`src/rtl/muldiv_pkg.sv`:
```
// Shared definitions for the HI/LO multiply/divide unit: function codes, FSM states, op kinds.
// Division support is enabled by defining MULDIV_DIV_EN.
package muldiv_pkg;

   localparam logic [5:0] FN_MFHI  = 6'b010000;
   localparam logic [5:0] FN_MTHI  = 6'b010001;
   localparam logic [5:0] FN_MFLO  = 6'b010010;
   localparam logic [5:0] FN_MTLO  = 6'b010011;
   localparam logic [5:0] FN_MULT  = 6'b011000;
   localparam logic [5:0] FN_MULTU = 6'b011001;
   localparam logic [5:0] FN_DIV   = 6'b011010;
   localparam logic [5:0] FN_DIVU  = 6'b011011;

   typedef enum logic [1:0] {IDLE, RUN, FIX} state_t;

   typedef enum logic [1:0] {MUL_S, MUL_U, DIV_S, DIV_U} op_kind_t;

   function automatic logic is_signed_kind(input op_kind_t kind);
      return (kind == MUL_S) || (kind == DIV_S);
   endfunction

endpackage

```
`src/rtl/muldiv_iter_core.sv`:
```
// Radix-2 iteration datapath: shift-add multiply and, with MULDIV_DIV_EN, restoring divide
// on unsigned magnitudes. {o_acc, o_lo} is the product, or remainder/quotient for divide.
module muldiv_iter_core
   import muldiv_pkg::*;
#(
   parameter int WIDTH = 32
) (
   input  logic             clk,
   input  logic             reset_n,
   input  logic             i_load,
   input  logic             i_step,
`ifdef MULDIV_DIV_EN
   input  op_kind_t         i_kind,
   output logic             o_is_div,
   output logic             o_b_zero,
`endif
   input  logic [WIDTH-1:0] i_a,
   input  logic [WIDTH-1:0] i_b,
   output logic [WIDTH-1:0] o_acc,
   output logic [WIDTH-1:0] o_lo
);

   logic [WIDTH-1:0] r_b;
   logic [WIDTH-1:0] r_acc;
   logic [WIDTH-1:0] r_lo;
   logic [WIDTH:0]   w_sum;
   logic [WIDTH-1:0] w_nxt_acc;
   logic [WIDTH-1:0] w_nxt_lo;
`ifdef MULDIV_DIV_EN
   logic             r_is_div;
   logic [WIDTH:0]   w_shl;
   logic             w_ge;
   logic [WIDTH-1:0] w_diff;
`endif

   always_comb begin
      // NOTE: every output of this block gets a default first, so no path can infer a latch.
      w_sum     = {1'b0, r_acc} + (r_lo[0] ? {1'b0, r_b} : '0);
      w_nxt_acc = w_sum[WIDTH:1];
      w_nxt_lo  = {w_sum[0], r_lo[WIDTH-1:1]};
`ifdef MULDIV_DIV_EN
      w_shl  = {r_acc, r_lo[WIDTH-1]};
      w_ge   = (w_shl >= {1'b0, r_b});
      // When w_ge holds the true difference is below r_b, so the low bits are exact.
      w_diff = w_shl[WIDTH-1:0] - r_b;
      if (r_is_div) begin
         w_nxt_acc = w_ge ? w_diff : w_shl[WIDTH-1:0];
         w_nxt_lo  = {r_lo[WIDTH-2:0], w_ge};
      end
`endif
   end

   always_ff @(posedge clk or negedge reset_n) begin
      // NOTE: sequential state uses non-blocking assignments so all flops update together.
      if (!reset_n) begin
         r_b   <= '0;
         r_acc <= '0;
         r_lo  <= '0;
`ifdef MULDIV_DIV_EN
         r_is_div <= 1'b0;
`endif
      end else if (i_load) begin
         r_b   <= i_b;
         r_acc <= '0;
         r_lo  <= i_a;
`ifdef MULDIV_DIV_EN
         r_is_div <= (i_kind == DIV_S) || (i_kind == DIV_U);
`endif
      end else if (i_step) begin
         r_acc <= w_nxt_acc;
         r_lo  <= w_nxt_lo;
      end
   end

   assign o_acc = r_acc;
   assign o_lo  = r_lo;
`ifdef MULDIV_DIV_EN
   assign o_is_div = r_is_div;
   assign o_b_zero = (r_b == '0);
`endif

endmodule

```
`src/rtl/muldiv_sequencer.sv`:
```
// HI/LO unit controller: FSM, iteration counter, sign fix-up, HI/LO registers, stall and mf* read.
// Defining MULDIV_DIV_EN adds div/divu; otherwise those codes are treated as unrelated.
module muldiv_sequencer
   import muldiv_pkg::*;
#(
   parameter int WIDTH = 32,
   parameter int CNT_W = 6
) (
   input  logic             clk,
   input  logic             reset_n,
   input  logic             issue_valid,
   input  logic [5:0]       function_code,
   input  logic [WIDTH-1:0] rs_data,
   input  logic [WIDTH-1:0] rt_data,
   output logic             stall,
   output logic             busy,
   output logic             done,
   output logic [WIDTH-1:0] hi,
   output logic [WIDTH-1:0] lo,
   output logic [WIDTH-1:0] mf_data
);

   state_t             r_state;
   state_t             w_next_state;
   logic [CNT_W-1:0]   r_cnt;
   logic               r_neg;
   logic               r_done;
   logic [WIDTH-1:0]   r_hi;
   logic [WIDTH-1:0]   r_lo;
   logic               w_is_mul;
   logic               w_is_div;
   logic               w_hilo_code;
   logic               w_start;
   logic               w_last;
   logic               w_signed;
   op_kind_t           w_kind;
   logic [WIDTH-1:0]   w_a_op;
   logic [WIDTH-1:0]   w_b_op;
   logic [WIDTH-1:0]   w_core_acc;
   logic [WIDTH-1:0]   w_core_lo;
   logic [2*WIDTH-1:0] w_prod;
   logic [2*WIDTH-1:0] w_prod_fix;
`ifdef MULDIV_DIV_EN
   logic               r_sign_a;
   logic               w_core_is_div;
   logic               w_b_zero;
`endif

   always_comb begin
      w_is_mul = (function_code == FN_MULT) || (function_code == FN_MULTU);
`ifdef MULDIV_DIV_EN
      w_is_div = (function_code == FN_DIV) || (function_code == FN_DIVU);
`else
      w_is_div = 1'b0;
`endif
      w_hilo_code = w_is_mul || w_is_div ||
                    (function_code == FN_MFHI) || (function_code == FN_MTHI) ||
                    (function_code == FN_MFLO) || (function_code == FN_MTLO);
      w_kind = MUL_U;
      case (function_code)
         FN_MULT: w_kind = MUL_S;
`ifdef MULDIV_DIV_EN
         FN_DIV:  w_kind = DIV_S;
         FN_DIVU: w_kind = DIV_U;
`endif
         default: w_kind = MUL_U;
      endcase
      w_signed = is_signed_kind(w_kind);
      w_a_op   = (w_signed && rs_data[WIDTH-1]) ? -rs_data : rs_data;
      w_b_op   = (w_signed && rt_data[WIDTH-1]) ? -rt_data : rt_data;
   end

   always_ff @(posedge clk or negedge reset_n) begin
      if (!reset_n) r_state <= IDLE;
      else          r_state <= w_next_state;
   end

   always_comb begin
      w_next_state = r_state;
      case (r_state)
         IDLE:    if (w_start) w_next_state = RUN;
         RUN:     if (w_last)  w_next_state = FIX;
         FIX:     w_next_state = IDLE;
         default: w_next_state = IDLE;
      endcase
   end

   always_comb begin
      busy    = (r_state != IDLE);
      stall   = busy && issue_valid && w_hilo_code;
      w_start = (r_state == IDLE) && issue_valid && (w_is_mul || w_is_div);
      w_last  = (r_state == RUN) && (r_cnt == CNT_W'(WIDTH - 1));
      mf_data = '0;
      if (issue_valid && (function_code == FN_MFHI))      mf_data = r_hi;
      else if (issue_valid && (function_code == FN_MFLO)) mf_data = r_lo;
   end

   always_ff @(posedge clk or negedge reset_n) begin
      if (!reset_n) begin
         r_cnt  <= '0;
         r_neg  <= 1'b0;
         r_done <= 1'b0;
`ifdef MULDIV_DIV_EN
         r_sign_a <= 1'b0;
`endif
      end else begin
         r_done <= (r_state == FIX);
         if (w_start) begin
            r_cnt <= '0;
            r_neg <= w_signed && (rs_data[WIDTH-1] ^ rt_data[WIDTH-1]);
`ifdef MULDIV_DIV_EN
            r_sign_a <= w_signed && rs_data[WIDTH-1];
`endif
         end else if (r_state == RUN) begin
            r_cnt <= r_cnt + CNT_W'(1);
         end
      end
   end

   muldiv_iter_core #(.WIDTH(WIDTH)) u_core (
      .clk      (clk),
      .reset_n  (reset_n),
      .i_load   (w_start),
      .i_step   (r_state == RUN),
`ifdef MULDIV_DIV_EN
      .i_kind   (w_kind),
      .o_is_div (w_core_is_div),
      .o_b_zero (w_b_zero),
`endif
      .i_a      (w_a_op),
      .i_b      (w_b_op),
      .o_acc    (w_core_acc),
      .o_lo     (w_core_lo)
   );

   assign w_prod     = {w_core_acc, w_core_lo};
   assign w_prod_fix = r_neg ? -w_prod : w_prod;

   // mt* writes are only possible while idle; any HI/LO-class issue is stalled otherwise.
   always_ff @(posedge clk or negedge reset_n) begin
      if (!reset_n) begin
         r_hi <= '0;
         r_lo <= '0;
      end else if (r_state == FIX) begin
`ifdef MULDIV_DIV_EN
         if (w_core_is_div) begin
            r_hi <= r_sign_a ? -w_core_acc : w_core_acc;
            r_lo <= w_b_zero ? '1 : (r_neg ? -w_core_lo : w_core_lo);
         end else begin
            {r_hi, r_lo} <= w_prod_fix;
         end
`else
         {r_hi, r_lo} <= w_prod_fix;
`endif
      end else if ((r_state == IDLE) && issue_valid) begin
         if (function_code == FN_MTHI) r_hi <= rs_data;
         if (function_code == FN_MTLO) r_lo <= rs_data;
      end
   end

   assign hi   = r_hi;
   assign lo   = r_lo;
   assign done = r_done;

endmodule

```
`config.mk`:
```
export PLATFORM = asap7
export DESIGN_NAME = muldiv_sequencer
export DESIGN_NICKNAME = d
export VERILOG_FILES = /design/src/rtl/muldiv_pkg.sv /design/src/rtl/muldiv_iter_core.sv /design/src/rtl/muldiv_sequencer.sv
export SDC_FILE = /design/constraint.sdc
export NUM_CORES = 1
export LEC_CHECK = 0
export BUFFER_PORTS_ARGS = -buffer_cell BUFx2_ASAP7_75t_R
export CORE_AREA = 0.5 0.5 19.3 19.5
export CORNER = BC
export CTS_CLUSTER_DIAMETER = 25
export DETAILED_ROUTE_END_ITERATION = 8
export DIE_AREA = 0 0 19.8 20
export PLACE_DENSITY = 0.83
export SLEW_MARGIN = 20
export SYNTH_ARGS = -nofsm -noshare
export SYNTH_HDL_FRONTEND = slang
export SYNTH_SLANG_ARGS = --single-unit
```
`constraint.sdc`:
```
# times in ps, capacitances in fF
create_clock -name clk -period 615 [get_ports clk]
set_clock_uncertainty 15 [all_clocks]
set_input_delay 30.75 -clock clk [delete_from_list [all_inputs] [get_ports clk]]
set_output_delay 30.75 -clock clk [all_outputs]
set_load 5 [all_outputs]
```
`asap7_excerpts/config.mk`:
```
# Some lines of asap7/config.mk
# The design's config.mk overrides what is set with ?=.
export DONT_USE_CELLS          = *x1p*_ASAP7* *xp*_ASAP7*
export DONT_USE_CELLS          += SDF* ICG*
export IO_PLACER_H             ?= M4
export IO_PLACER_V             ?= M5
export MIN_ROUTING_LAYER       ?= M2
export MIN_CLK_ROUTING_LAYER   ?= M4
export MAX_ROUTING_LAYER       ?= M7
```
`asap7_excerpts/tech.lef`:
```
# Some lines of asap7/lef/asap7_tech_1x_201209.lef
LAYER M2
  TYPE ROUTING ;
  DIRECTION HORIZONTAL ;
  WIDTH 0.018 ;
  PITCH 0.045 0.036 ;
END M2
LAYER M3
  TYPE ROUTING ;
  DIRECTION VERTICAL ;
  PITCH 0.036 ;
  WIDTH 0.018 ;
END M3
LAYER M4
  TYPE ROUTING ;
  DIRECTION HORIZONTAL ;
  PITCH 0.048 ;
  WIDTH 0.024 ;
END M4
LAYER M5
  TYPE ROUTING ;
  DIRECTION VERTICAL ;
  PITCH 0.048 ;
  WIDTH 0.024 ;
END M5
LAYER M6
  TYPE ROUTING ;
  DIRECTION HORIZONTAL ;
  PITCH 0.064 ;
  WIDTH 0.032 ;
END M6
LAYER M7
  TYPE ROUTING ;
  DIRECTION VERTICAL ;
  PITCH 0.064 ;
  WIDTH 0.032 ;
  TYPE ROUTING ;
  DIRECTION VERTICAL ;
END M7
# Some lines of asap7/lef/asap7sc7p5t_28_R_1x_220121a.lef
SITE asap7sc7p5t
  CLASS CORE ;
  SIZE 0.054 BY 0.270 ;
END asap7sc7p5t
```
`asap7_excerpts/setRC.tcl`:
```
# Some lines of asap7/setRC.tcl
# Resistance in kohm and capacitance in fF, per um of wire. Final timing uses extracted values instead.
set_layer_rc -layer M2 -resistance 4.62311E-02 -capacitance 1.84542E-01
set_layer_rc -layer M3 -resistance 3.63251E-02 -capacitance 1.53955E-01
set_layer_rc -layer M4 -resistance 2.03083E-02 -capacitance 1.89434E-01
set_layer_rc -layer M5 -resistance 1.93005E-02 -capacitance 1.71593E-01
set_layer_rc -layer M6 -resistance 1.18619E-02 -capacitance 1.76146E-01
set_layer_rc -layer M7 -resistance 1.25311E-02 -capacitance 1.47030E-01
set_wire_rc -signal -resistance 3.23151E-02 -capacitance 1.73323E-01
set_wire_rc -clock -resistance 5.13971E-02 -capacitance 1.44549E-01
```
`asap7_excerpts/cells.lib`:
```
/* Parts of the Liberty data used for synthesis and timing (excerpt, values as in the source). It
   holds, for a selection of cell families, the type with the most instances after synthesis of the
   first run. It also covers part of the worst setup path after layout of the first run. Delay
   tables are given for some arcs of that path. Where several tables fit an arc's edges, the slowest
   sets its delay; tables that set no delay on this path are left out. Units and nominal conditions,
   the same in each file, are given once. Everything else is left out. */
/* asap7/lib/NLDM/asap7sc7p5t_AO_RVT_FF_nldm_211120.lib.gz */
library (asap7sc7p5t_AO_RVT_FF_nldm_211120) {
  delay_model : table_lookup;
  capacitive_load_unit (1,ff);
  leakage_power_unit : "1pW";
  time_unit : "1ps";
  voltage_unit : "1V";
  nom_temperature : 0;
  nom_voltage : 0.77;
  operating_conditions (PVT_0P77V_0C) {
    process : 1;
    temperature : 0;
    voltage : 0.77;
  }
  lu_table_template (delay_template_7x7_x1) {
    variable_1 : input_net_transition;
    variable_2 : total_output_net_capacitance;
  }
  cell (AO21x1_ASAP7_75t_R) {
    area : 0.08748;
    leakage_power () {
      value : 82.0151;
    }
    pin (Y) {
      direction : output;
      function : "(A1 * A2) + (B)";
      max_capacitance : 46.08;
      timing () {
        related_pin : "A1";
        timing_sense : positive_unate;
        timing_type : combinational;
        cell_rise (delay_template_7x7_x1) {
          index_1 ("5, 10, 20, 40, 80, 160, 320");
          index_2 ("0.72, 1.44, 2.88, 5.76, 11.52, 23.04, 46.08");
          values ( \
            "12.3055, 14.5756, 18.6417, 26.3407, 41.4758, 71.6442, 131.91", \
            "13.1817, 15.4555, 19.5162, 27.1924, 42.3259, 72.4991, 132.773", \
            "14.6324, 16.9478, 21.0517, 28.7675, 43.9163, 74.0792, 134.357", \
            "16.6418, 18.9863, 23.1403, 30.9362, 46.1613, 76.3499, 136.627", \
            "19.4189, 21.8306, 26.0481, 33.8641, 49.1102, 79.3977, 139.703", \
            "22.4473, 25.0522, 29.416, 37.2563, 52.5083, 82.8766, 143.398", \
            "24.9463, 27.905, 32.6417, 40.7703, 56.2426, 86.6612, 147.136" \
          );
        }
      }
    }
    pin (A1) {
      direction : input;
      capacitance : 0.620008;
      rise_capacitance : 0.620008;
      fall_capacitance : 0.611597;
    }
    pin (A2) {
      direction : input;
      capacitance : 0.634173;
      rise_capacitance : 0.634173;
      fall_capacitance : 0.634001;
    }
    pin (B) {
      direction : input;
      capacitance : 0.634463;
      rise_capacitance : 0.626818;
      fall_capacitance : 0.634463;
    }
  }
}
/* asap7/lib/NLDM/asap7sc7p5t_INVBUF_RVT_FF_nldm_220122.lib.gz */
library (asap7sc7p5t_INVBUF_RVT_FF_nldm_211120) {
  cell (BUFx2_ASAP7_75t_R) {
    area : 0.0729;
    leakage_power () {
      value : 86.9786;
    }
    pin (Y) {
      direction : output;
      function : "A";
      max_capacitance : 92.16;
    }
    pin (A) {
      direction : input;
      capacitance : 0.577042;
      rise_capacitance : 0.577042;
      fall_capacitance : 0.576706;
    }
  }
}
/* asap7/lib/NLDM/asap7sc7p5t_OA_RVT_FF_nldm_211120.lib.gz */
library (asap7sc7p5t_OA_RVT_FF_nldm_211120) {
  lu_table_template (delay_template_7x7_x1) {
    variable_1 : input_net_transition;
    variable_2 : total_output_net_capacitance;
  }
  cell (OAI22x1_ASAP7_75t_R) {
    area : 0.1458;
    pin (Y) {
      direction : output;
      function : "(!A1 * !A2) + (!B1 * !B2)";
      max_capacitance : 46.08;
      timing () {
        related_pin : "B1";
        timing_sense : negative_unate;
        timing_type : combinational;
        when : "(A1 * A2 * !B2)";
        cell_rise (delay_template_7x7_x1) {
          index_1 ("5, 10, 20, 40, 80, 160, 320");
          index_2 ("0.72, 1.44, 2.88, 5.76, 11.52, 23.04, 46.08");
          values ( \
            "9.0792, 10.9483, 14.6566, 22.0105, 36.6441, 65.8861, 124.342", \
            "10.254, 12.1332, 15.8606, 23.193, 37.9026, 67.1224, 125.562", \
            "12.2839, 14.3653, 18.1812, 25.6283, 40.3101, 69.5932, 128.066", \
            "15.2941, 17.7938, 22.257, 30.334, 44.9173, 74.4118, 132.763", \
            "19.7736, 22.8673, 28.218, 37.8692, 54.45, 84.0904, 142.478", \
            "26.6238, 30.4431, 37.1808, 49.0682, 68.8373, 102.357, 162.346", \
            "37.1931, 42.0847, 50.809, 65.5356, 90.0604, 130.354, 199.011" \
          );
        }
      }
    }
    pin (A1) {
      direction : input;
      capacitance : 1.19764;
      rise_capacitance : 1.18129;
      fall_capacitance : 1.19764;
    }
    pin (A2) {
      direction : input;
      capacitance : 1.33519;
      rise_capacitance : 1.33519;
      fall_capacitance : 1.33423;
    }
    pin (B1) {
      direction : input;
      capacitance : 1.10439;
      rise_capacitance : 1.10301;
      fall_capacitance : 1.10439;
    }
    pin (B2) {
      direction : input;
      capacitance : 1.24926;
      rise_capacitance : 1.24926;
      fall_capacitance : 1.23281;
    }
  }
}
/* asap7/lib/NLDM/asap7sc7p5t_SIMPLE_RVT_FF_nldm_211120.lib.gz */
library (asap7sc7p5t_SIMPLE_RVT_FF_nldm_250407) {
  lu_table_template (delay_template_7x7) {
    variable_1 : input_net_transition;
    variable_2 : total_output_net_capacitance;
  }
  cell (OR3x1_ASAP7_75t_R) {
    area : 0.08748;
    pin (Y) {
      direction : output;
      function : "(A) + (B) + (C)";
      max_capacitance : 46.08;
      timing () {
        related_pin : "B";
        timing_sense : positive_unate;
        timing_type : combinational;
        cell_fall (delay_template_7x7) {
          index_1 ("5, 10, 20, 40, 80, 160, 320");
          index_2 ("0.72, 1.44, 2.88, 5.76, 11.52, 23.04, 46.08");
          values ( \
            "19.2169, 21.7814, 26.0397, 33.4254, 47.1044, 73.8192, 127.044", \
            "20.2748, 22.8326, 27.0857, 34.4821, 48.1633, 74.8882, 128.115", \
            "22.4748, 25.0305, 29.2927, 36.6892, 50.3726, 77.0935, 130.352", \
            "25.9875, 28.6273, 33.0291, 40.5594, 54.3197, 81.0686, 134.302", \
            "31.447, 34.216, 38.7115, 46.3394, 60.2711, 87.1582, 140.417", \
            "40.3625, 43.3191, 47.9924, 55.8124, 69.782, 96.7108, 150.181", \
            "54.7927, 58.0733, 63.2417, 71.4313, 85.6963, 112.686, 165.906" \
          );
        }
      }
    }
    pin (A) {
      direction : input;
      capacitance : 0.653695;
      rise_capacitance : 0.653695;
      fall_capacitance : 0.652467;
    }
    pin (B) {
      direction : input;
      capacitance : 0.613187;
      rise_capacitance : 0.60146;
      fall_capacitance : 0.613187;
    }
    pin (C) {
      direction : input;
      capacitance : 0.646268;
      rise_capacitance : 0.633163;
      fall_capacitance : 0.646268;
    }
  }
  cell (XNOR2x2_ASAP7_75t_R) {
    area : 0.16038;
    cell_leakage_power : 154.365;
    leakage_power () {
      value : 154.365;
    }
    pin (Y) {
      direction : output;
      function : "(A * B) + (!A * !B)";
      max_capacitance : 92.16;
    }
    pin (A) {
      direction : input;
      capacitance : 1.08224;
      rise_capacitance : 1.07583;
      fall_capacitance : 1.08224;
    }
    pin (B) {
      direction : input;
      capacitance : 1.01434;
      rise_capacitance : 1.01434;
      fall_capacitance : 0.918217;
    }
  }
}
/* asap7/lib/NLDM/asap7sc7p5t_SEQ_RVT_FF_nldm_220123.lib */
library (asap7sc7p5t_SEQ_RVT_FF_nldm_220123) {
  cell (DFFASRHQNx1_ASAP7_75t_R) {
    area : 0.37908;
    leakage_power () {
      value : 190.671;
    }
    pin (QN) {
      direction : output;
      function : "IQN";
      max_capacitance : 46.08;
    }
    pin (CLK) {
      direction : input;
      capacitance : 0.503152;
      rise_capacitance : 0.503152;
      fall_capacitance : 0.502958;
    }
    pin (D) {
      direction : input;
      capacitance : 0.623429;
      rise_capacitance : 0.623429;
      fall_capacitance : 0.620511;
    }
    pin (RESETN) {
      direction : input;
      capacitance : 0.802909;
      rise_capacitance : 0.802909;
      fall_capacitance : 0.800303;
    }
    pin (SETN) {
      direction : input;
      capacitance : 1.16446;
      rise_capacitance : 1.16211;
      fall_capacitance : 1.16446;
    }
    ff (IQN,IQNN) {
      clear : "!SETN";
      clocked_on : "CLK";
      next_state : "!D";
      preset : "!RESETN";
    }
  }
}
```
**Cells and area after synthesis of the first run, for the excerpt's cell types**

Instances and area:

| cell type | number | area of all instances (sq um) |
|---|---|---|
| DFFASRHQNx1 | 170 | 64.444 |
| BUFx2 | 151 | 11.008 |
| XNOR2x2 | 141 | 22.614 |
| AO21x1 | 125 | 10.935 |
| OAI22x1 | 67 | 9.769 |
| OR3x1 | 56 | 4.899 |
| types not in the excerpt (30) | 877 | 87.393 |
| total | 1587 | 211.060 |

**Slew, load and delay along the final worst setup path of the first run**

With extracted wires. A load is pins plus wire; the timer also models wire resistance, so a delay can differ from the table's value at that load.

- Path kind: flip-flop to flip-flop
- Clock arrival at the launching flip-flop: 64.1 ps

Arcs:

| cell type | pins | transitions | input wire delay (ps) | input slew (ps) | output load (fF) | cell delay (ps) |
|---|---|---|---|---|---|---|
| DFFASRHQNx1 | CLK to QN | rise to fall | 0.0 | 13.0 | 1.62 | 43.6 |
| BUFx6f | A to Y | fall to fall | 0.2 | 20.3 | 81.28 | 23.3 |
| OR3x1 | B to Y | fall to fall | 20.8 | 106.1 | 1.48 | 37.3 |
| INVx1 | A to Y | fall to rise | 0.0 | 14.2 | 2.42 | 12.6 |
| FAx1 | B to CON | rise to fall | 0.2 | 18.0 | 3.62 | 27.7 |
| OA21x2 | B to Y | fall to fall | 0.6 | 44.9 | 2.01 | 23.3 |
| OR3x1 | C to Y | fall to fall | 0.2 | 12.3 | 2.55 | 26.8 |
| AO21x1 | A2 to Y | fall to fall | 0.1 | 19.2 | 2.20 | 21.4 |
| AOI211x1 | A2 to Y | fall to rise | 0.2 | 14.8 | 2.46 | 17.9 |
| OA31x2 | A2 to Y | rise to rise | 0.2 | 37.0 | 3.86 | 32.1 |
| AO21x1 | A1 to Y | rise to rise | 0.5 | 17.3 | 2.25 | 18.7 |
| AO21x1 | A2 to Y | rise to rise | 0.3 | 16.9 | 2.66 | 20.9 |
| AO221x1 | B1 to Y | rise to rise | 0.2 | 19.3 | 1.09 | 22.2 |
| XNOR2x2 | B to Y | rise to fall | 0.1 | 11.7 | 1.20 | 25.6 |
| OAI22x1 | B1 to Y | fall to rise | 0.1 | 7.9 | 0.74 | 9.8 |

- Arrival: 451.3 ps
- Required time: 647.2 ps
- Path slack: 195.9 ps

==> results of run 1 <==
## synth_stat cells
cell type,instances,area share
OR5x1_ASAP7_75t_R,8,0.0044
OR3x2_ASAP7_75t_R,3,0.0015
NAND2x1_ASAP7_75t_R,121,0.050
OAI21x1_ASAP7_75t_R,40,0.022
OA211x2_ASAP7_75t_R,71,0.039
AO31x2_ASAP7_75t_R,1,0.0011
OAI22x1_ASAP7_75t_R,67,0.046
AND4x2_ASAP7_75t_R,3,0.0017
NOR2x1_ASAP7_75t_R,45,0.019
AND2x2_ASAP7_75t_R,66,0.027
FAx1_ASAP7_75t_R,1,0.00097
AO32x1_ASAP7_75t_R,9,0.0050
OR5x2_ASAP7_75t_R,1,0.00062
OR3x4_ASAP7_75t_R,5,0.0031
OA21x2_ASAP7_75t_R,79,0.038
MAJx2_ASAP7_75t_R,10,0.0062
XNOR2x2_ASAP7_75t_R,141,0.11
XOR2x2_ASAP7_75t_R,40,0.030
OA31x2_ASAP7_75t_R,4,0.0041
BUFx2_ASAP7_75t_R,151,0.052
AOI211x1_ASAP7_75t_R,17,0.014
OR4x1_ASAP7_75t_R,10,0.0048
TIEHIx1_ASAP7_75t_R,1,0.00021
OR3x1_ASAP7_75t_R,56,0.023
AO21x1_ASAP7_75t_R,125,0.052
AOI21x1_ASAP7_75t_R,79,0.044
INVx1_ASAP7_75t_R,99,0.021
AO22x1_ASAP7_75t_R,1,0.00062
DFFASRHQNx1_ASAP7_75t_R,170,0.31
AND3x1_ASAP7_75t_R,51,0.021
OR4x2_ASAP7_75t_R,2,0.0011
AO221x1_ASAP7_75t_R,9,0.0062
BUFx3_ASAP7_75t_R,2,0.00083
AND5x1_ASAP7_75t_R,17,0.0094
AND4x1_ASAP7_75t_R,39,0.019
OR2x2_ASAP7_75t_R,43,0.018
## sequential cells by signal, summed over array words and instances (netlist names)
name	flops
lo	32
u_core.r_b	32
hi	32
r_neg	1
u_core.o_lo	32
r_state	2
r_cnt	6
done	1
u_core.o_acc	32
## path summary, 6_finish.rpt
check | start | to | slack (ps) | cells past startpoint
min in group asynchronous | reset_n | lo[0] | 13 | 5
max reg2reg | u_core.o_lo[0] | u_core.o_acc[29] | 196 | 14
min reg2reg | r_cnt[5] | r_state[1] | 33 | 2
max in group asynchronous | reset_n | u_core.r_b[30] | 519 | 5
max | u_core.o_lo[0] | u_core.o_acc[29] | 196 | 14
min | rt_data[30] | u_core.r_b[30] | 3 | 6
## metrics by stage
step | power [mW] | instances | utilization
5_1_grt | 3.333 | 2117 | 0.6835
6_report | 3.254 | 2117 | 0.6835
2_1_floorplan | 2.604 | 1756 | -
3_5_place_dp | 2.832 | 1927 | 0.6359
4_1_cts | 3.225 | 2115 | 0.6827
3_3_place_gp | 2.809 | 1927 | 0.6359
## layout make-up
class / count / share of cell area
Clock inverter: 5 / 0.001566
Clock buffer: 25 / 0.01939
Inverter: 99 / 0.01795
Timing Repair Buffer: 344 / 0.1055
Multi-Input combinational cell: 1164 / 0.5418
Sequential cell: 170 / 0.2662
Tap cell: 140 / 0.01686
Tie cell: 170 / 0.03072
## tightest hold or removal path: stages
cell,delay [ps]
BUFx2_ASAP7_75t_R,11
BUFx2_ASAP7_75t_R,12
BUFx2_ASAP7_75t_R,14
AOI211x1_ASAP7_75t_R,7
BUFx2_ASAP7_75t_R,13
AOI211x1_ASAP7_75t_R,6
## cell usage in the layout, fill, tap and decap left out, types with 4 or more instances in the layout
cell type	synthesis	final
OA31x2_ASAP7_75t_R	4	4
AOI21x1_ASAP7_75t_R	79	79
AO221x1_ASAP7_75t_R	9	9
TIEHIx1_ASAP7_75t_R	1	170
INVx1_ASAP7_75t_R	99	98
OR2x2_ASAP7_75t_R	43	43
OAI22x1_ASAP7_75t_R	67	67
AND5x1_ASAP7_75t_R	17	17
DFFASRHQNx1_ASAP7_75t_R	170	170
NAND2x1_ASAP7_75t_R	121	120
BUFx2_ASAP7_75t_R	151	331
OR3x1_ASAP7_75t_R	56	56
OA211x2_ASAP7_75t_R	71	71
XOR2x2_ASAP7_75t_R	40	40
OA21x2_ASAP7_75t_R	79	79
NOR2x1_ASAP7_75t_R	45	45
BUFx10_ASAP7_75t_R	0	16
AO32x1_ASAP7_75t_R	9	9
OR3x4_ASAP7_75t_R	5	5
AND2x2_ASAP7_75t_R	66	66
OR5x1_ASAP7_75t_R	8	7
XNOR2x2_ASAP7_75t_R	141	141
AO21x1_ASAP7_75t_R	125	125
INVx3_ASAP7_75t_R	0	4
MAJx2_ASAP7_75t_R	10	10
OR4x1_ASAP7_75t_R	10	10
BUFx6f_ASAP7_75t_R	0	4
AND3x1_ASAP7_75t_R	51	50
AND4x1_ASAP7_75t_R	39	39
OAI21x1_ASAP7_75t_R	40	40
BUFx3_ASAP7_75t_R	2	12
AOI211x1_ASAP7_75t_R	17	17
BUFx12_ASAP7_75t_R	0	4
## timing repair
| action | 4_1_cts | 5_1_grt |
|---|---|---|
| hold endpoints to repair | 199 | 0 |
| hold buffers | 158 | 0 |
| setup buffers | 0 | 0 |
## routing by layer
layer	global-route usage	wire length, um
M2	0.3415	1580
M3	0.3109	2519
M4	0.02727	596
M5	0.03466	133
M6	0	0
M7	0	0
## logic make-up (layout without fill, tap and decap cells)
family / count (synthesis) / count (layout) / synth area share
compound gates: 502 / 502 / 0.2725
simple gates: 470 / 470 / 0.2038
buf+inv: 252 / 473 / 0.07350
xor+xnor: 181 / 181 / 0.1375
flops: 170 / 170 / 0.3053
fa+ha+maj: 11 / 11 / 0.007184
other cells: 1 / 170 / 0.0002072
## power breakdown
part | total [mW] | switching [mW] | internal [mW]
clock network | 0.373 | 0.158 | 0.215
logic | 1.86 | 0.883 | 0.975
registers | 1.02 | 0.348 | 0.675
total | 3.25 | 1.39 | 1.86
==> reports/qor.json, run 1 <==
{
  "max_slew.worst_pin.slew_ps": 249.3,
  "fill_cells": 1682,
  "final.setup.worst_slack_ps": 195.9,
  "max-vdd-ir-drop_mv": 4.846,
  "cell_with_the_largest_stage_delay_on_the_worst_path": "DFFASRHQNx1_ASAP7_75t_R",
  "x_dimension_of_the_die_um": 19.80,
  "cts.root.buffer_cell": "BUFx4_ASAP7_75t_R",
  "worstPathCellList": "BUFx6f > OR3x1 > INVx1 > FAx1 > OA21x2 > OR3x1 > AO21x1 > AOI211x1 > OA31x2 > AO21x1 > AO21x1 > AO221x1 > XNOR2x2 > OAI22x1",
  "fin_hold_ws_ps": 2.847,
  "setup_violations_final": 0,
  "finalCritPeriodShare": 0.6814,
  "cts_resized": 0,
  "cellPowerDensity_nw_per_um2": 13440,
  "placed_cell_area_um2": 225.2,
  "place.detailed.hpwl_um": 3365,
  "clkSlewWorstSetupHoldPaths_ps": 14,
  "synthDistinctLibCells": 36,
  "globalRouteOverflowTotal": 0,
  "finalInstanceArea_um2": 242.1,
  "sequential_cell_area_um2": 64.44,
  "drt_wl_total_um": 4829,
  "num-nets-final": 2040,
  "grt_first_pass_wirelength_um": 7542,
  "initial_utilization": 0.5960,
  "grt_max_degree": 76,
  "syn-cell-area_um2": 211.1,
  "max-slew-margin-rel": 0.2210,
  "critPathBufInv": 2,
  "fin_crit_ps": 419.1,
  "drc_violation_count_after_routing": 0,
  "finalHoldViolCount": 0,
  "detail_route.vias_per_cell": 7.892,
  "synth_sequential_area_ratio": 0.3053,
  "worstPathRequired_ps": 647,
  "synthToLayoutAreaGrowth_pct": 14.69,
  "run_status": "finished clean",
  "end_kind": "register",
  "tritoncts": "built",
  "portBuffers": 171,
  "floorplan.io_pins": 172,
  "grt_setup_unrepaired": "no",
  "cts_htree_levels": 4,
  "critPathMaxStageDelay_ps": 44,
  "final-max-slew-violation-count": 0,
  "worstHoldPathType": "primary input to register",
  "dr_total_vias": 16710,
  "number_of_violations_of_the_max_capacitance_limit": 0,
  "die-height_um": 20,
  "synth-seq-cells": 170,
  "setup_total_negative_slack_ps": 0,
  "grt_use_total": 0.1466,
  "post_synth.cell_area_avg_um2": 0.1330,
  "power_leakage_nw": 149.4,
  "design.core.area_um2": 354.1,
  "timing.critical_path.arrival_ps": 451,
  "critPathMostFrequentCell": "AO21x1_ASAP7_75t_R",
  "worstPathMaxFanout": 75,
  "cp-start-kind": "register",
  "netlist_instances": 1587,
  "yosysWarnings": 1,
  "first_global_vias": 15060,
  "gp_routability_congestion": 0.5984,
  "multi_input_area_um2": 131.1,
  "diodes": 0,
  "detailedRoute.firstPassIterationCount": 4,
  "drt_iter0_drc": 510,
  "insertion_delay_of_the_later_clocked_pin_in_the_worst_skew_pair_ps": 66,
  "detailed_route_wire_length_per_cell_um": 2.281,
  "critical-path-top-delay-family": "compound AO/OA/AOI/OAI gates",
  "clk_path_buf_depth": 2,
  "post_route_cells_drive_above_1_share": 0.4284,
  "dieArea_um2": 396.0,
  "post-place-ws_ps": 206.6,
  "drtAntennaViolNets": 0,
  "cts_buffers": 17,
  "fmaxAchievable_mhz": 2386,
  "numClockSinks": 170,
  "std_cell_rows": 70,
  "kind_of_critical_path": "register to register"
}
(Power assumes the default switching activity.)
==> run 2, diff against run 1 <==
Clock period 615 ps to 420 ps, I/O delays scaled along.
==> reports/qor.json, run 2 (synthesis results as in run 1) <==
{
  "run_status": {"value": "finished with violations", "change": "was finished clean"},
  "failed_checks": "hold timing",
  "synthToLayoutAreaGrowth": {"value": 16.48, "unit": "%", "change": "was 14.69%"},
  "place.detailed.hpwl": {"value": 3312, "unit": "um", "change": "was 3365 um"},
  "cp-start-kind": {"value": "register", "change": "unchanged"},
  "clkSlewWorstSetupHoldPaths": {"value": 13, "unit": "ps", "change": "was 14 ps"},
  "final_util": {"value": 0.6942, "change": "was 0.6835"},
  "detailedRoute.firstPassIterationCount": {"value": 4, "change": "unchanged"},
  "insertion_delay_of_the_later_clocked_pin_in_the_worst_skew_pair": {"value": 64, "unit": "ps", "change": "was 66 ps"},
  "seq_power_share": {"value": 0.311, "change": "was 0.314"},
  "critPathMaxStageDelay": {"value": 57, "unit": "ps", "change": "was 44 ps"},
  "share_clk_of_total_power": {"value": 0.116, "change": "was 0.115"},
  "design.core.area": {"value": 354.1, "unit": "um^2", "change": "unchanged"},
  "grt_setup_unrepaired": {"value": "no", "change": "unchanged"},
  "std_cell_rows": {"value": 70, "change": "unchanged"},
  "finalHoldViolCount": {"value": 1, "change": "was 0"},
  "power.net_switching": {"value": 2.030, "unit": "mW", "change": "was 1.389 mW"},
  "numClockSinks": {"value": 170, "change": "unchanged"},
  "worstPathRequired": {"value": 451, "unit": "ps", "change": "was 647 ps"},
  "layout.cells.most_common_list": {"value": "BUFx2_ASAP7_75t_R (362), DFFASRHQNx1_ASAP7_75t_R (170), TIEHIx1_ASAP7_75t_R (170), XNOR2x2_ASAP7_75t_R (141), AO21x1_ASAP7_75t_R (125)", "change": "was BUFx2_ASAP7_75t_R (331), DFFASRHQNx1_ASAP7_75t_R (170), TIEHIx1_ASAP7_75t_R (170), XNOR2x2_ASAP7_75t_R (141), AO21x1_ASAP7_75t_R (125)"},
  "max-vdd-ir-drop": {"value": 7.919, "unit": "mV", "change": "was 4.846 mV"},
  "gp_routability_congestion": {"value": 0.5874, "change": "was 0.5984"},
  "worstPathCellList": {"value": "BUFx6f > INVx1 > BUFx3 > AO32x1 > AO31x2 > AO21x1 > AO221x1 > AO21x1 > AO21x1 > XNOR2x2 > OAI22x1", "change": "was BUFx6f > OR3x1 > INVx1 > FAx1 > OA21x2 > OR3x1 > AO21x1 > AOI211x1 > OA31x2 > AO21x1 > AO21x1 > AO221x1 > XNOR2x2 > OAI22x1"},
  "timing.critical_path.arrival": {"value": 421, "unit": "ps", "change": "was 451 ps"},
  "cell_with_the_largest_stage_delay_on_the_worst_path": {"value": "DFFASRHQNx1_ASAP7_75t_R", "change": "unchanged"},
  "cts_htree_levels": {"value": 4, "change": "unchanged"},
  "cts.root.buffer_cell": {"value": "BUFx4_ASAP7_75t_R", "change": "unchanged"},
  "critical-path-top-delay-family": {"value": "compound AO/OA/AOI/OAI gates", "change": "unchanged"},
  "critPathMostFrequentCell": {"value": "AO21x1_ASAP7_75t_R", "change": "unchanged"},
  "globalRouteOverflowTotal": {"value": 0, "change": "unchanged"},
  "post_route_cells_drive_above_1_share": {"value": 0.4395, "change": "was 0.4284"},
  "most_common_library_cell_in_the_layout_ignoring_fill_and_taps": {"value": "BUFx2_ASAP7_75t_R", "change": "unchanged"},
  "power_leakage": {"value": 153.2, "unit": "nW", "change": "was 149.4 nW"},
  "first_global_vias": {"value": 15000, "change": "was 15,060"},
  "final-max-slew-violation-count": {"value": 0, "change": "unchanged"},
  "drc_violation_count_after_routing": {"value": 0, "change": "unchanged"},
  "clk_path_buf_depth": {"value": 2, "change": "unchanged"},
  "diodes": {"value": 0, "change": "unchanged"},
  "grt_use_total": {"value": 0.1452, "change": "was 0.1466"},
  "initial_utilization": {"value": 0.5960, "change": "unchanged"},
  "cts_buffers": {"value": 17, "change": "unchanged"},
  "fmaxAchievable": {"value": 2564, "unit": "MHz", "change": "was 2386 MHz"},
  "critPathBufInv": {"value": 3, "change": "was 2"},
  "number_of_violations_of_the_max_capacitance_limit": {"value": 0, "change": "unchanged"},
  "fin_hold_ws": {"value": -1.684, "unit": "ps", "change": "was 2.847 ps"},
  "drt_wl_total": {"value": 4791, "unit": "um", "change": "was 4829 um"},
  "drtAntennaViolNets": {"value": 0, "change": "unchanged"},
  "pwr-share-comb": {"value": 0.572, "change": "was 0.571"},
  "post-place-ws": {"value": 37.78, "unit": "ps", "change": "was 206.6 ps"},
  "end_kind": {"value": "register", "change": "unchanged"},
  "grt_first_pass_wirelength": {"value": 7541, "unit": "um", "change": "was 7542 um"},
  "x_dimension_of_the_die": {"value": 19.80, "unit": "um", "change": "unchanged"},
  "max-slew-margin-rel": {"value": 0.3112, "change": "was 0.2210"},
  "max_slew.worst_pin.slew": {"value": 220.4, "unit": "ps", "change": "was 249.3 ps"},
  "detail_route.vias_per_cell": {"value": 7.869, "change": "was 7.892"},
  "setup_violations_final": {"value": 0, "change": "unchanged"},
  "cellPowerDensity": {"value": 19470, "unit": "nW/um^2", "change": "was 13,440 nW/um^2"},
  "dr_total_vias": {"value": 16970, "change": "was 16,710"},
  "tritoncts": {"value": "built", "change": "unchanged"},
  "final.setup.worst_slack": {"value": 30.02, "unit": "ps", "change": "was 195.9 ps"},
  "fin_crit": {"value": 390.0, "unit": "ps", "change": "was 419.1 ps"},
  "die-height": {"value": 20, "unit": "um", "change": "unchanged"},
  "netSwitchingFraction": {"value": 0.4241, "change": "was 0.4269"},
  "finalCritPeriodShare": {"value": 0.9285, "change": "was 0.6814"},
  "dieArea": {"value": 396.0, "unit": "um^2", "change": "unchanged"},
  "detailed_route_wire_length_per_cell": {"value": 2.222, "unit": "um", "change": "was 2.281 um"},
  "cell_internal_pwr": {"value": 2.757, "unit": "mW", "change": "was 1.865 mW"},
  "portBuffers": {"value": 171, "change": "unchanged"},
  "num-nets-final": {"value": 2079, "change": "was 2,040"},
  "drt_iter0_drc": {"value": 441, "change": "was 510"},
  "worstHoldPathType": {"value": "primary input to async pin", "change": "was primary input to register"},
  "floorplan.io_pins": {"value": 172, "change": "unchanged"},
  "grt_max_degree": {"value": 76, "change": "unchanged"},
  "worstPathMaxFanout": {"value": 71, "change": "was 75"},
  "kind_of_critical_path": {"value": "register to register", "change": "unchanged"}
}
[run 2: changes by cell type in the layout (fill, tap and decap cells not counted), sizes merged]
cell and delta:
BUF +40, INV -1
[run 2: repair_timing]
| item | CTS | global route |
|---|---|---|
| endpoints found under the hold margin | 181 | 0 |
| gates resized for setup | 0 | 0 |
| setup buffers | 0 | 0 |
| hold buffers | 189 | 0 |
[run 2: layer usage]
| metal | share of wire | global-route usage | routed length (um) | vias up |
|---|---|---|---|---|
| M1 | - | - | - | 6191 |
| M2 | 0.33 | 0.3442 | 1583 | 9282 |
| M3 | 0.52 | 0.3081 | 2494 | 1360 |
| M4 | 0.13 | 0.02985 | 612 | 132 |
| M5 | 0.021 | 0.02503 | 100 | 0 |
| M6 | 0 | 0 | 0 | 0 |
| M7 | 0 | 0 | 0 | - |
[run 2: worst paths after layout]
check | start | cells past startpoint | endpoint | slack (ps)
max | u_core.o_lo[0] | 11 | u_core.o_acc[30] | 30
min | reset_n | 6 | lo[10] | -2
max reg2reg | u_core.o_lo[0] | 11 | u_core.o_acc[30] | 30
min reg2reg | r_cnt[5] | 2 | r_state[1] | 34
max in group asynchronous | reset_n | 6 | u_core.o_acc[31] | 322
min in group clk | rs_data[18] | 6 | u_core.o_lo[19] | 3
[run 2: final cells by class]
| cell class | instances | area, um^2 |
|---|---|---|
| fillers | 1652 | 108.3 |
| clock inverters | 4 | 0.3208 |
| multi-input cells | 1164 | 131.1 |
| tie cells | 170 | 7.436 |
| well taps | 140 | 4.082 |
| flip-flops and latches | 170 | 64.44 |
| inverters | 99 | 4.345 |
| repair buffers | 383 | 29.15 |
| clock buffers | 26 | 4.928 |
[run 2: worst reg2reg max path, stage by stage, from the launching register on]
cell	delay (ps)
DFFASRHQNx1_ASAP7_75t_R	57
BUFx6f_ASAP7_75t_R	29
INVx1_ASAP7_75t_R	81
BUFx3_ASAP7_75t_R	27
AO32x1_ASAP7_75t_R	21
AO31x2_ASAP7_75t_R	22
AO21x1_ASAP7_75t_R	18
AO221x1_ASAP7_75t_R	28
AO21x1_ASAP7_75t_R	22
AO21x1_ASAP7_75t_R	18
XNOR2x2_ASAP7_75t_R	26
OAI22x1_ASAP7_75t_R	10
[run 2: metrics by stage]
step / setup TNS (ps) / instance area, um^2 / std cells / hold WS (ps) / power, mW
floorplan: -53.10 / 219.7 / 1756 / -10.90 / 3.862
global placement: 0 / 226.8 / 1937 / 19.38 / 4.114
detailed placement: 0 / 226.8 / 1937 / 18.58 / 4.148
CTS: 0 / 245.8 / 2156 / 0.08595 / 4.747
global route: 0 / 245.8 / 2156 / 0.5856 / 4.908
finish: 0 / 245.8 / 2156 / -1.684 / 4.787
[run 2: power groups by stage]
| stage | Combinational, mW | Clock [mW] | Sequential [mW] |
|---|---|---|---|
| after global routing | 2.82 | 0.577 | 1.51 |
| final | 2.74 | 0.558 | 1.49 |
| after detailed placement | 2.66 | 0 | 1.49 |
| after CTS | 2.71 | 0.560 | 1.48 |
| after floorplan | 2.65 | 0 | 1.21 |
| after global placement | 2.63 | 0 | 1.48 |
==> run 3, diff against run 2 <==
Settings changed: BUFFER_PORTS_ARGS -buffer_cell BUFx2_ASAP7_75t_R to -buffer_cell BUFx4_ASAP7_75t_R, PLACE_DENSITY 0.83 to 0.81.
==> reports/qor.json, run 3 (synthesis results as in run 1) <==
{
  "drt_iter0_drc": {"value": 402, "change": "was 441"},
  "finalCritPeriodShare": {"value": 0.9632, "change": "was 0.9285"},
  "initial_utilization": {"value": 0.5960, "change": "unchanged"},
  "dieArea": {"value": 396.0, "unit": "um^2", "change": "unchanged"},
  "worstHoldPathType": {"value": "primary input to async pin", "change": "unchanged"},
  "max-slew-margin-rel": {"value": 0.3902, "change": "was 0.3112"},
  "grt_first_pass_wirelength": {"value": 7698, "unit": "um", "change": "was 7541 um"},
  "clk_path_buf_depth": {"value": 2, "change": "unchanged"},
  "rr_endpoint": {"value": "u_core.o_acc[29]", "change": "was u_core.o_acc[30]"},
  "cts_htree_levels": {"value": 4, "change": "unchanged"},
  "grt_max_degree": {"value": 76, "change": "unchanged"},
  "ff2ff_path_depth": {"value": 11, "change": "unchanged"},
  "first_global_vias": {"value": 15310, "change": "was 15,000"},
  "post_route_cells_drive_above_1_share": {"value": 0.4370, "change": "was 0.4395"},
  "detailed_route_wire_length_per_cell": {"value": 2.295, "unit": "um", "change": "was 2.222 um"},
  "rr_startpoint": {"value": "u_core.o_lo[0]", "change": "unchanged"},
  "cellPowerDensity": {"value": 19500, "unit": "nW/um^2", "change": "was 19,470 nW/um^2"},
  "insertion_delay_of_the_later_clocked_pin_in_the_worst_skew_pair": {"value": 66, "unit": "ps", "change": "was 64 ps"},
  "cell_with_the_largest_stage_delay_on_the_worst_path": {"value": "DFFASRHQNx1_ASAP7_75t_R", "change": "unchanged"},
  "critPathMaxStageDelay": {"value": 61, "unit": "ps", "change": "was 57 ps"},
  "seq_power_share": {"value": 0.306, "change": "was 0.311"},
  "drt_wl_total": {"value": 4928, "unit": "um", "change": "was 4791 um"},
  "numClockSinks": {"value": 170, "change": "unchanged"},
  "setup_total_negative_slack": {"value": 0, "unit": "ps", "change": "unchanged"},
  "end_kind": {"value": "register", "change": "unchanged"},
  "run_status": {"value": "finished clean", "change": "was finished with violations"},
  "post-place-ws": {"value": 33.03, "unit": "ps", "change": "was 37.78 ps"},
  "x_dimension_of_the_die": {"value": 19.80, "unit": "um", "change": "unchanged"},
  "cp-start-kind": {"value": "register", "change": "unchanged"},
  "setup_violations_final": {"value": 0, "change": "unchanged"},
  "most_common_library_cell_in_the_layout_ignoring_fill_and_taps": {"value": "BUFx2_ASAP7_75t_R", "change": "unchanged"},
  "kind_of_critical_path": {"value": "register to register", "change": "unchanged"},
  "share_clk_of_total_power": {"value": 0.113, "change": "was 0.116"},
  "critPathMostFrequentCell": {"value": "AO21x1_ASAP7_75t_R", "change": "unchanged"},
  "std_cell_rows": {"value": 70, "change": "unchanged"},
  "finalInstanceArea": {"value": 249.9, "unit": "um^2", "change": "was 245.8 um^2"},
  "globalRouteOverflowTotal": {"value": 0, "change": "unchanged"},
  "cts_buffers": {"value": 17, "change": "unchanged"},
  "final-max-slew-violation-count": {"value": 0, "change": "unchanged"},
  "place_inst": {"value": 1942, "change": "was 1,937"},
  "setup.reg_to_reg.worst_slack": {"value": 15, "unit": "ps", "change": "was 30 ps"},
  "grt_setup_unrepaired": {"value": "no", "change": "unchanged"},
  "placed_cell_area": {"value": 232.0, "unit": "um^2", "change": "was 226.8 um^2"},
  "number_of_violations_of_the_max_capacitance_limit": {"value": 0, "change": "unchanged"},
  "fmaxAchievable": {"value": 2472, "unit": "MHz", "change": "was 2564 MHz"},
  "power_leakage": {"value": 159.5, "unit": "nW", "change": "was 153.2 nW"},
  "detail_route.vias_per_cell": {"value": 7.826, "change": "was 7.869"},
  "cts.root.buffer_cell": {"value": "BUFx4_ASAP7_75t_R", "change": "unchanged"},
  "grt_use_total": {"value": 0.1502, "change": "was 0.1452"},
  "tritoncts": {"value": "built", "change": "unchanged"},
  "cell_internal_pwr": {"value": 2.837, "unit": "mW", "change": "was 2.757 mW"},
  "timing.critical_path.arrival": {"value": 437, "unit": "ps", "change": "was 421 ps"},
  "place.detailed.hpwl": {"value": 3442, "unit": "um", "change": "was 3312 um"},
  "worstPathCellList": {"value": "BUFx6f > OA21x2 > OR3x1 > AO21x1 > AOI211x1 > OA31x2 > AO21x1 > AO21x1 > AO221x1 > XNOR2x2 > OAI22x1", "change": "was BUFx6f > INVx1 > BUFx3 > AO32x1 > AO31x2 > AO21x1 > AO221x1 > AO21x1 > AO21x1 > XNOR2x2 > OAI22x1"},
  "layout.cells.most_common_list": {"value": "BUFx2_ASAP7_75t_R (176), BUFx4_ASAP7_75t_R (172), DFFASRHQNx1_ASAP7_75t_R (170), TIEHIx1_ASAP7_75t_R (170), XNOR2x2_ASAP7_75t_R (141)", "change": "was BUFx2_ASAP7_75t_R (362), DFFASRHQNx1_ASAP7_75t_R (170), TIEHIx1_ASAP7_75t_R (170), XNOR2x2_ASAP7_75t_R (141), AO21x1_ASAP7_75t_R (125)"},
  "max_slew.worst_pin.slew": {"value": 195.1, "unit": "ps", "change": "was 220.4 ps"},
  "netSwitchingFraction": {"value": 0.4178, "change": "was 0.4241"},
  "drtAntennaViolNets": {"value": 0, "change": "unchanged"},
  "finalHoldViolCount": {"value": 0, "change": "was 1"},
  "diodes": {"value": 0, "change": "unchanged"},
  "gp_routability_congestion": {"value": 0.6018, "change": "was 0.5874"},
  "drc_violation_count_after_routing": {"value": 0, "change": "unchanged"},
  "final.setup.worst_slack": {"value": 15.44, "unit": "ps", "change": "was 30.02 ps"},
  "fin_crit": {"value": 404.6, "unit": "ps", "change": "was 390.0 ps"},
  "detailedRoute.firstPassIterationCount": {"value": 4, "change": "unchanged"},
  "power.net_switching": {"value": 2.036, "unit": "mW", "change": "was 2.030 mW"},
  "final_util": {"value": 0.7056, "change": "was 0.6942"},
  "instances_no_fill": {"value": 2147, "change": "was 2,156"},
  "max-vdd-ir-drop": {"value": 7.334, "unit": "mV", "change": "was 7.919 mV"},
  "dr_total_vias": {"value": 16800, "change": "was 16,970"},
  "worstPathMaxFanout": {"value": 69, "change": "was 71"},
  "design.core.area": {"value": 354.1, "unit": "um^2", "change": "unchanged"},
  "worstPathRequired": {"value": 453, "unit": "ps", "change": "was 451 ps"},
  "num-nets-final": {"value": 2069, "change": "was 2,079"},
  "pwr-share-comb": {"value": 0.581, "change": "was 0.572"},
  "fill_cells": {"value": 1790, "change": "was 1,652"},
  "clkSlewWorstSetupHoldPaths": {"value": 13, "unit": "ps", "change": "about the same"},
  "post_cts_setup_buffer_count": {"value": 0, "change": "unchanged"},
  "synthToLayoutAreaGrowth": {"value": 18.40, "unit": "%", "change": "was 16.48%"},
  "die-height": {"value": 20, "unit": "um", "change": "unchanged"},
  "floorplan.io_pins": {"value": 172, "change": "unchanged"},
  "portBuffers": {"value": 171, "change": "unchanged"}
}
==> run 3: changes by cell type in the layout (fill, tap and decap cells not counted), moves of 2 or more <==
| cell | before | now |
|---|---|---|
| INVx4_ASAP7_75t_R | 2 | 0 |
| BUFx3_ASAP7_75t_R | 14 | 17 |
| BUFx2_ASAP7_75t_R | 362 | 176 |
| BUFx4_ASAP7_75t_R | 1 | 172 |
| BUFx6f_ASAP7_75t_R | 9 | 11 |
| INVx3_ASAP7_75t_R | 2 | 5 |
| BUFx8_ASAP7_75t_R | 1 | 5 |
| BUFx12_ASAP7_75t_R | 5 | 2 |
==> run 3: power by group through the flow <==
stage	registers [mW]	logic, mW	clock network (mW)
floorplan	1.21	2.65	0
global placement	1.49	2.73	0
detailed placement	1.49	2.76	0
CTS	1.48	2.81	0.551
global route	1.51	2.92	0.570
finish	1.49	2.83	0.551
==> run 3: worst max-delay path by stage <==
stage | start | end | slack [ps] | cells past startpoint
after floorplan | u_core.o_lo[0] | u_core.o_acc[29] | -24 | 20
after global placement | rt_data[3] | u_core.r_b[31] | 38 | 11
after detailed placement | rt_data[3] | u_core.r_b[31] | 33 | 11
after CTS | u_core.o_lo[0] | u_core.o_acc[29] | 38 | 13
after global routing | u_core.o_lo[0] | u_core.o_acc[29] | 12 | 11
final | u_core.o_lo[0] | u_core.o_acc[29] | 15 | 11
==> run 3: timing repair <==
item	4_1_cts	5_1_grt
hold endpoints to repair	172	10
resized for setup	0	0
hold buffers	172	2
==> run 3: layout make-up <==
class,instances,area (um^2),area share
timing repair buffer,373,33.23,0.1330
clock buffer,26,4.855,0.01943
tie,170,7.436,0.02975
sequential,170,64.44,0.2579
clock inverter,5,0.3645,0.001459
multi-input combinational,1164,131.1,0.5248
inverter,99,4.345,0.01739
tap,140,4.082,0.01634
==> run 3: critical path, delay by kind of cell, from the launching register on <==
kind / cells / cell delay (ps)
flip-flops: 1 / 61
AND/OR/NAND/NOR: 1 / 27
AO/OA/AOI/OAI: 8 / 182
XOR/XNOR: 1 / 26
buffers and inverters: 1 / 32
==> run 3: routing by layer <==
layer	track usage	routed length, um	part of all wire	up-vias
M1	-	-	-	6172
M2	0.3388	1613	0.33	9201
M3	0.3259	2611	0.53	1268
M4	0.03304	571	0.12	160
M5	0.03233	129	0.026	2
M6	0	3	0.00061	0
M7	0	0	0	-
==> run 3: per-stage QoR <==
stage	hold WS, ps	power [mW]
5_1_grt	0.1552	5.003
4_1_cts	0.1615	4.841
3_5_place_dp	23.88	4.252
2_1_floorplan	-10.90	3.862
3_3_place_gp	23.57	4.217
6_report	2.195	4.874
